$ cat config.mk
export PLATFORM = asap7
export DESIGN_NAME = bit_unstuffer_param
export DESIGN_NICKNAME = d
export VERILOG_FILES = /design/src/rtl/bit_unstuffer_param.sv
export SDC_FILE = /design/constraint.sdc
export NUM_CORES = 1
export LEC_CHECK = 0
export ABC_AREA = 1
export BUFFER_PORTS_ARGS = -buffer_cell BUFx2_ASAP7_75t_R
export CAP_MARGIN = 25
export CELL_PAD_IN_SITES_DETAIL_PLACEMENT = 0
export CELL_PAD_IN_SITES_GLOBAL_PLACEMENT = 1
export CORE_MARGIN = 3
export CORE_UTILIZATION = 29
export CORNER = BC
export CTS_BUF_LIST = BUFx4_ASAP7_75t_R
export DETAILED_ROUTE_END_ITERATION = 6
export GPL_ROUTABILITY_DRIVEN = 0
export PLACE_DENSITY_LB_ADDON = 0.1
export SYNTH_ARGS = -nofsm -noshare
export SYNTH_HDL_FRONTEND = slang
export SYNTH_SLANG_ARGS = --single-unit
$ cat constraint.sdc
# times in ps, capacitances in fF
create_clock -name clk -period 200 [get_ports clk]
set_input_delay 0 -clock clk [delete_from_list [all_inputs] [get_ports clk]]
set_output_delay 0 -clock clk [all_outputs]
set_load 1 [all_outputs]
$ cat src/rtl/bit_unstuffer_param.sv
// -----------------------------------------------------------------------------
// bit_unstuffer_param
//
// USB receive-path bit unstuffer. It sits between the line decoder and the
// byte assembler. After RUN_LEN consecutive ones, the next bit is a stuffed
// bit. That bit is removed from the stream. If it does not carry STUFF_VAL,
// stuff_err is flagged. The input and output use valid/ready handshakes, with
// a one-entry output register. A per-packet synchronous clear restarts the
// run tracking.
//
// Optional build macro: UNSTUFF_NRZI_EN
//   When this macro is defined, an NRZI decoder sits in front of the
//   unstuffer. A decoded bit is 1 when the line level is unchanged.
//
// Parameters:
//   RUN_LEN    ones that force a stuffed bit (2..15)
//   STUFF_VAL  required value of the stuffed bit
//   CNT_W      run counter width (derived; do not override)
//
// Ports:
//   clk        system clock, rising edge
//   RST        synchronous active-high reset
//   clear      synchronous packet-boundary clear pulse
//   in_bit     stuffed (optionally NRZI) input bit
//   in_valid   in_bit valid
//   in_ready   block accepts in_bit this cycle
//   out_bit    unstuffed data bit
//   out_valid  out_bit valid
//   out_ready  downstream accepts out_bit
//   stuff_err  one-cycle pulse on a bad stuffed bit
//
// State table:
//   ST_DATA | next accepted bit is a data bit
//   ST_DROP | next accepted bit is a stuffed bit and is consumed silently
// -----------------------------------------------------------------------------
module bit_unstuffer_param #(
  parameter int unsigned RUN_LEN   = 6,
  parameter logic        STUFF_VAL = 1'b0,
  parameter int unsigned CNT_W     = $clog2(RUN_LEN + 1)
) (
  input  logic clk,
  input  logic RST,
  input  logic clear,
  input  logic in_bit,
  input  logic in_valid,
  output logic in_ready,
  output logic out_bit,
  output logic out_valid,
  input  logic out_ready,
  output logic stuff_err
);

  if (RUN_LEN < 2 || RUN_LEN > 15) begin : g_bad_run_len
    $error("bit_unstuffer_param: RUN_LEN must be within 2..15");
  end

  typedef enum logic {
    ST_DATA = 1'b0,
    ST_DROP = 1'b1
  } state_t;

  localparam logic [CNT_W-1:0] CNT_LAST = CNT_W'(RUN_LEN - 1);

  state_t           state_q;
  state_t           state_d;
  logic [CNT_W-1:0] run_cnt;
  logic [CNT_W-1:0] cnt_d;
  logic             obit_d;
  logic             ovld_d;
  logic             err_d;
  logic             accept;
  logic             d;

  // in_ready has no path from in_valid. It only looks at clear and at the
  // state of the output register.
  assign in_ready = !clear && (!out_valid || out_ready);
  assign accept   = in_valid && in_ready;

`ifdef UNSTUFF_NRZI_EN
  logic prev_level;

  // An unchanged line level decodes as 1.
  assign d = (in_bit == prev_level);

  // Dropped stuffed bits still advance the line level.
  always_ff @(posedge clk) begin
    if (RST) begin
      prev_level <= 1'b1;
    end else if (clear) begin
      prev_level <= 1'b1;
    end else if (accept) begin
      prev_level <= in_bit;
    end
  end
`else
  assign d = in_bit;
`endif

  always_comb begin
    state_d = state_q;
    cnt_d   = run_cnt;
    obit_d  = out_bit;
    ovld_d  = out_valid;
    err_d   = 1'b0;

    if (out_valid && out_ready) begin
      ovld_d = 1'b0;
    end

    if (clear) begin
      state_d = ST_DATA;
      cnt_d   = '0;
      ovld_d  = 1'b0;
    end else if (accept) begin
      case (state_q)
        ST_DROP: begin
          // Accepting here means any held bit was already transferred, so
          // ovld_d is left as cleared above.
          state_d = ST_DATA;
          if (d == STUFF_VAL) begin
            cnt_d = '0;
          end else begin
            err_d = 1'b1;
            // A bad stuffed 1 counts as the first one of a new run.
            cnt_d = {{(CNT_W-1){1'b0}}, d};
          end
        end
        default: begin
          obit_d = d;
          ovld_d = 1'b1;
          if (!d) begin
            cnt_d = '0;
          end else if (run_cnt == CNT_LAST) begin
            cnt_d   = '0;
            state_d = ST_DROP;
          end else begin
            cnt_d = run_cnt + CNT_W'(1);
          end
        end
      endcase
    end
  end

  always_ff @(posedge clk) begin
    if (RST) begin
      state_q   <= ST_DATA;
      run_cnt   <= '0;
      out_bit   <= 1'b0;
      out_valid <= 1'b0;
      stuff_err <= 1'b0;
    end else begin
      state_q   <= state_d;
      run_cnt   <= cnt_d;
      out_bit   <= obit_d;
      out_valid <= ovld_d;
      stuff_err <= err_d;
    end
  end

endmodule

# ---- After elaboration in Yosys (flattened, before gate mapping)
# Cells that the tools add are included.
dict set report totals {
  output_inout_bits 4
  ff_bits 7
  in_bits 6
}
dict set report op_classes {
  bitwise_logic 3
  muxes 11
  n_addsub 1
  eq_ne 1
  reduce_logical 9
}
# cell count
set op_table {}
lappend op_table {{2-to-1 mux 3 bit} 3}
lappend op_table {{2-to-1 mux 1 bit} 8}
lappend op_table {{OR reduction 4 bit} 1}
lappend op_table {{adder 3 x 1 -> 3 bit, second input constant} 1}
lappend op_table {{equality test 3 bit, second input constant} 1}
lappend op_table {{logical AND 1 bit} 3}
lappend op_table {{inverter 1 bit} 3}
lappend op_table {{AND reduction 3 bit} 1}
lappend op_table {{logical NOT 1 bit} 2}
lappend op_table {{OR reduction 2 bit} 1}
lappend op_table {{logical OR 1 bit} 1}

# ---- Longest topological paths before layout
# Gate-level depths: netlist of run 1.
dict set report logic_depth {
  ltp_word 6
  depth_mapped 6
}

# ---- Least setup slack after synthesis of run 1
# OpenSTA, ideal clock, no wires.
dict set report synth_timing {
  path_type {flip-flop to flip-flop}
  from {register out_valid}
  to {register run_cnt[2]}
  stages_incl_launch_ff 5
  arrival_time_ps 109.0
  synth_period_minus_slack_ps 124.2
  setup_time_ps 15.2
  path_buffers 0
  setup_slack_ps 75.8
  path_cell_list {DFFHQNx1 OAI21x1 NOR2x2 AO21x1 NOR2x1}
}
dict set report synth_between {
  elab_chain_len 4
}
# element line
set synth_lines {}
lappend synth_lines {{from (decl)} 48} ;# output logic out_valid,
lappend synth_lines {{from (signal assigned)} 155} ;# out_valid <= ovld_d;
lappend synth_lines {{logical NOT 1 bit} 76} ;# assign in_ready = !clear && (!out_valid || out_ready);
lappend synth_lines {{logical OR 1 bit} 76}
lappend synth_lines {{logical AND 1 bit} 76}
lappend synth_lines {{logical AND 1 bit} 77} ;# assign accept = in_valid && in_ready;
lappend synth_lines {{to (signal assigned)} 153} ;# run_cnt <= cnt_d;
lappend synth_lines {{to (decl)} 66} ;# logic [CNT_W-1:0] run_cnt;
# Every way passes these cells.
# A chain may end at the register's enable or synchronous reset.

# ---- Final worst setup path of run 1
dict set report layout_timing {
  from {register out_valid}
  to {register out_bit}
}
dict set report layout_between {
  elab_chain_len 5
}
# element line
set layout_lines {}
lappend layout_lines {{logical NOT 1 bit} 76}
lappend layout_lines {{logical OR 1 bit} 76}
lappend layout_lines {{logical AND 1 bit} 76}
lappend layout_lines {{logical AND 1 bit} 77}
lappend layout_lines {{AND reduction 3 bit (no line)} -}
lappend layout_lines {{to (signal assigned)} 154} ;# out_bit <= obit_d;
lappend layout_lines {{to (decl)} 47} ;# output logic out_bit,
# Every way passes these cells.

==> results of run 1 <==
==> how the worst max path moves through the flow <==
| stage | start | slack [ps] | endpoint | depth (start not counted) |
|---|---|---|---|---|
| detailed placement | out_valid | 71 | run_cnt[2] | 4 |
| CTS | out_valid | 72 | out_bit | 5 |
| floorplan | out_valid | 76 | run_cnt[2] | 4 |
| global route | run_cnt[0] | 68 | run_cnt[1] | 6 |
| global placement | out_valid | 71 | run_cnt[2] | 4 |
| finish | out_valid | 73 | out_bit | 5 |
==> critical path, delay by kind of cell (launching register included) <==
kind	cells	cell delay, ps
compound gates	2	27
buf+inv	1	14
flops	1	46
simple gates	2	35
==> per-layer routing <==
metal | routed length (µm) | share of wire | vias to the layer above
M1 | - | - | 195
M2 | 52 | 0.44 | 221
M3 | 43 | 0.36 | 21
M4 | 18 | 0.15 | 7
M5 | 3 | 0.025 | 0
M6 | 0 | 0 | 0
M7 | 0 | 0 | -
==> layout by cell type, fill, tap and decap left out, types with 2 or more instances in the layout <==
cell type / n
BUFx2_ASAP7_75t_R: 17
INVx1_ASAP7_75t_R: 10
NAND2x1_ASAP7_75t_R: 9
AOI21x1_ASAP7_75t_R: 7
DFFHQNx1_ASAP7_75t_R: 7
NOR2x1_ASAP7_75t_R: 5
BUFx4_ASAP7_75t_R: 4
OAI21x1_ASAP7_75t_R: 2
NAND3x1_ASAP7_75t_R: 2
==> stage by stage <==
stage,util,setup slack [ps],area [µm²]
floorplan,-,75.8,5.99
global placement,0.414,70.8,7.52
detailed placement,0.414,71.0,7.52
CTS,0.469,72.4,8.51
global route,0.469,68.1,8.51
finish,0.469,73.0,8.51
==> kinds of logic after synthesis <==
group	after synthesis	synth area share
simple gates	20	0.338
flops	7	0.341
buf+inv	11	0.0876
compound gates	11	0.207
xor+xnor	1	0.0268
==> flip-flops by register name, summed over array words and instances, names as in the netlist <==
name       flops
out_valid      1
state_q        1
stuff_err      1
run_cnt        3
out_bit        1
==> cell type report <==
type,instances,share of cell area
Multi-Input combinational cell,32,0.402
Inverter,11,0.0616
Tap cell,30,0.103
Sequential cell,7,0.240
Timing Repair Buffer,17,0.146
Clock buffer,4,0.0479
==> power breakdown <==
group          switching [mW]  internal, mW  total, mW
sequential           0.000688        0.0540     0.0547
combinational          0.0114       0.00871     0.0201
clock                  0.0207        0.0473     0.0680
total                  0.0328         0.110      0.143
==> repair_timing <==
action                                  in CTS  in global routing
endpoints found under the setup margin       0                  0
hold endpoints to repair                     6                  0
hold buffers                                 8                  0
==> flow_summary.toml, run 1 <==
[power_and_ir_drop]
power.total_mw = 0.143
power_leakage_nw = 4.72
p_per_area_nw_per_um2 = 16800
vdd_ir_drop_max_mv = 3.65

[timing]
post-route-period-util = 0.635
setup_viol = 0
period_minus_slack_ps = 127
accumulated_negative_setup_slack_ps = 0
max_slew.worst_pin.slew_ps = 42.7
worst_slew_margin_rel = 0.866
final.hold.worst_slack_ps = 0.923
rsz0062_at_grt = "no"
finClkSkew_ps = 1.03
report.final.hold_viol_count = 0
fmaxAchievable_ghz = 7.88
timing.final.max_slew_violations = 0

[worst_setup_path]
crit-reg2reg-capture = "out_bit"
critical_path_cell_list = "OAI21x1 -> NOR2x2 -> NAND3x1 -> AOI21x1 -> BUFx2"
crit_slowest_cell = "DFFHQNx1_ASAP7_75t_R"
endpoint_kind = "flip-flop"
setup.worst_path.class = "reg2reg"
reg2regPathDepth = 5
critical_path_peak_fanout = 8
worstReg2RegStart = "out_valid"
worst-r2r-setup-slack_ps = 73
start_kind = "flip-flop"
data_arrival_time_at_the_worst_slack_endpoint_ps = 158
required_ps = 231
critPathMaxStageDelay_ps = 46

[grt]
grt_use_m2 = 0.0292
grt_max_degree = 9
first_global_vias = 437
grt_overflow_total = 0
grt_util_m3 = 0.0207
grt-busiest-layer = "M2"
gr-usage-all-layers = 0.0142
global_route_wire_length_before_repair_um = 188
grtUsagem4 = 0.0148

[die]
placeableCoreArea_um2 = 18.2
floorplan.die_area_um2 = 111
placementRows = 15
die_w_um = 10.5
y_dimension_of_the_die_um = 10.5
effective_utilization_at_floorplan = 0.330
ios = 10

[synthesis]
syn-num-nets = 56
syn-instance-count = 50
synth_area_per_cell_um2 = 0.120
ys.flop_type = "DFFHQNx1_ASAP7_75t_R"
yosys_warnings = 1
synth.lib_cells_used.distinct = 15
syn_area_um2 = 5.99
synth_common_cells = "10 x INVx1_ASAP7_75t_R, 9 x NAND2x1_ASAP7_75t_R, 7 x AOI21x1_ASAP7_75t_R, 7 x DFFHQNx1_ASAP7_75t_R, 5 x NOR2x1_ASAP7_75t_R"
synth_most_common_cell = "INVx1_ASAP7_75t_R"
async_reset_ff_frac = 0
synth_area_leaders = "DFFHQNx1_ASAP7_75t_R 34%, AOI21x1_ASAP7_75t_R 14%, NAND2x1_ASAP7_75t_R 13%, INVx1_ASAP7_75t_R 7.3%, NOR2x1_ASAP7_75t_R 7.3%"
synth_sequential_area_ratio = 0.341
ys_ff_latch = 7
synth.largest_area_cell = "DFFHQNx1_ASAP7_75t_R"
synth_largest_type_area_fraction = 0.341

[min_path]
holdPathEnd = "run_cnt[1]"
worst_hold_path.num_cells = 4
min-delay-start = "clear"
timing.hold.worst.class = "in2reg"

[placed_design]
dpl.cell_count = 89
detailed_place_hpwl_um = 99.8
numPortBuffers = 9

[clocking]
post_cts_setup_buffer_count = 0
tritoncts_clock_tree = "done"
cts.sink_count = 7
cts_made_buffers = 3
post_cts_resize_count = 0
clkTransAtPathRegs_ps = 10
clkLatencyLatePin_ps = 35
htree_levels = 1
clk_path_buf_depth = 2
clock-root-buffer = "BUFx4_ASAP7_75t_R"

[detailed_routing]
post_drt_via_cell_ratio = 4.40
drc = 0
detailedRoute.firstPassIterationCount = 2
detailedRoute.firstIterationViolations = 4
detail_route.wirelength_um = 118
routed-via-count = 444
wl_per_cell_um = 1.17
final_antenna_net_count = 0

[finish]
drive_gt1_frac = 0.380
final_cells = 101
final_net_count = 78
final.fill_count = 99
multi_input_area_um2 = 3.43
insertedDiodeCount = 0
area_growth_pct = 42.1
ff_latch_area_um2 = 2.04

[outcome]
outcome = "finished, final reports clean"

[run]
max_cap_viol_count = 0
Power figures use the tool's default switching activity.
==> inputs of run 2 (changes only) <==
==> constraint.sdc (replaced) <==
# times in ps, capacitances in fF
create_clock -name clk -period 120 [get_ports clk]
set_input_delay 0 -clock clk [delete_from_list [all_inputs] [get_ports clk]]
set_output_delay 0 -clock clk [all_outputs]
set_load 1 [all_outputs]
==> flow_summary.toml, run 2 (same netlist as run 1, synthesis figures left out) <==
[die]
floorplan.die_area_um2 = 111
placeableCoreArea_um2 = 18.2
placementRows = 15
y_dimension_of_the_die_um = 10.5
die_w_um = 10.5
effective_utilization_at_floorplan = 0.330
ios = 10

[worst_setup_path]
worst-r2r-setup-slack_ps = 0.3
setup.worst_path.class = "reg2out"
timing.critical_path.to = "in_ready"
data_arrival_time_at_the_worst_slack_endpoint_ps = 120
start_kind = "flip-flop"
critical_path_peak_fanout = 2
required_ps = 120
endpoint_kind = "output pin"
worstReg2RegStart = "run_cnt[0]"
reg2regPathDepth = 6
startpoint = "out_valid"
crit-reg2reg-capture = "run_cnt[1]"

[finish]
drive_gt1_frac = 0.470
area_growth_pct = 60.6
max_ffs_per_register = 3
final.fill_count = 105
mostFrequentLayoutCell = "BUFx2_ASAP7_75t_R"
multi_input_area_um2 = 3.43
largest-register = "run_cnt"
insertedDiodeCount = 0
ff_latch_area_um2 = 2.04
commonest_cells_after_routing_fill_and_taps_aside = "17 x BUFx2_ASAP7_75t_R, 11 x BUFx3_ASAP7_75t_R, 10 x INVx1_ASAP7_75t_R"
final_net_count = 90
final_cells = 113

[run]
max_cap_viol_count = 0

[placed_design]
numPortBuffers = 9
detailed_place_hpwl_um = 102
dpl.cell_count = 93

[timing]
period_minus_slack_ps = 120
finClkSkew_ps = 0.767
accumulated_negative_setup_slack_ps = -0.167
timing.final.max_slew_violations = 0
final.hold.worst_slack_ps = 1.09
max_slew.worst_pin.slew_ps = 42.0
report.final.hold_viol_count = 0
worst_slew_margin_rel = 0.869
setup_viol = 1
post-route-period-util = 1.00
rsz0062_at_grt = "yes"
fmaxAchievable_ghz = 8.32
finalWorstSetupSlack_ps = -0.167

[clocking]
clkLatencyLatePin_ps = 34
clock-root-buffer = "BUFx4_ASAP7_75t_R"
tritoncts_clock_tree = "done"
clkTransAtPathRegs_ps = 10
htree_levels = 1
clk_path_buf_depth = 2
cts.sink_count = 7
cts_made_buffers = 3

[power_and_ir_drop]
power_leakage_nw = 5.98
pwr-share-clk = 0.461
share_comb_of_total_power = 0.171
p_per_area_nw_per_um2 = 25800
cellInternalPower_mw = 0.191
seq_power_share = 0.368
switching_share = 0.231
vdd_ir_drop_max_mv = 5.12
power.net_switching_mw = 0.0573

[outcome]
outcome = "complete, but fails checks"
failed_checks = "negative setup slack"

[min_path]
timing.hold.worst.class = "in2reg"
worst_hold_path.num_cells = 4

[detailed_routing]
wl_per_cell_um = 1.08
final_antenna_net_count = 0
drc = 0
detailedRoute.firstIterationViolations = 1
routed-via-count = 481
detail_route.wirelength_um = 122
detailedRoute.firstPassIterationCount = 2
post_drt_via_cell_ratio = 4.26

[grt]
grt_max_degree = 9
first_global_vias = 487
grt_overflow_total = 0
gr-usage-all-layers = 0.0153
global_route_wire_length_before_repair_um = 202
==> run 2: changes by cell type in the layout (fill, tap and decap cells not counted) <==
| cell | before | now |
|---|---|---|
| BUFx6f_ASAP7_75t_R | 0 | 1 |
| BUFx3_ASAP7_75t_R | 0 | 11 |
==> run 2: routing by layer <==
layer / vias up / global-route usage / wire, µm / share of wire
M7: - / 0 / 0 / 0
M2: 233 / 0.0262 / 45 / 0.37
M4: 14 / 0.0119 / 9 / 0.074
M1: 219 / - / - / -
M5: 0 / 0.0153 / 16 / 0.13
M3: 15 / 0.0237 / 50 / 0.41
M6: 0 / 0 / 0 / 0
==> run 2: what timing repair did <==
action | 4_1_cts | 5_1_grt
pin swaps | 1 | 8
endpoints found under the hold margin | 6 | 0
hold buffers | 9 | 0
gates resized for setup | 1 | 0
endpoints found under the setup margin | 2 | 3
setup buffers | 2 | 5
==> run 2: layout make-up <==
type,count,share of cell area
Timing Repair Buffer,29,0.244
Sequential cell,7,0.212
Tap cell,30,0.0909
Multi-Input combinational cell,32,0.356
Inverter,11,0.0545
Clock buffer,4,0.0424
==> run 2: worst min-delay path by stage <==
| stage | to | slack (ps) | startpoint |
|---|---|---|---|
| after floorplan | out_bit | -5 | RST |
| after global placement | out_bit | 9 | RST |
| after detailed placement | out_bit | 9 | RST |
| after CTS | out_bit | 1 | in_bit |
| after global routing | out_bit | 2 | in_bit |
| final | out_bit | 1 | in_bit |
==> run 2: power by group through the flow <==
stage          combinational (mW)  sequential [mW]  clock [mW]
2_1_floorplan              0.0192           0.0935           0
3_3_place_gp               0.0298           0.0935           0
3_5_place_dp               0.0298           0.0936           0
4_1_cts                    0.0374           0.0911       0.115
5_1_grt                    0.0443           0.0910       0.119
6_report                   0.0425           0.0911       0.114
==> run 2: through the flow <==
| step | instance area (µm²) | util | power, mW | setup slack [ps] |
|---|---|---|---|---|
| 2_1_floorplan | 5.99 | - | 0.113 | -0.765 |
| 3_3_place_gp | 7.87 | 0.434 | 0.123 | -2.97 |
| 3_5_place_dp | 7.87 | 0.434 | 0.123 | -3.95 |
| 4_1_cts | 9.13 | 0.503 | 0.244 | -0.301 |
| 5_1_grt | 9.62 | 0.530 | 0.255 | -3.61 |
| 6_report | 9.62 | 0.530 | 0.248 | -0.167 |
==> run 2: critical path, cell delays in order (launching register included) <==
cell	delay (ps)
DFFHQNx1_ASAP7_75t_R	47
INVx4_ASAP7_75t_R	7
AOI21x1_ASAP7_75t_R	14
BUFx3_ASAP7_75t_R	16
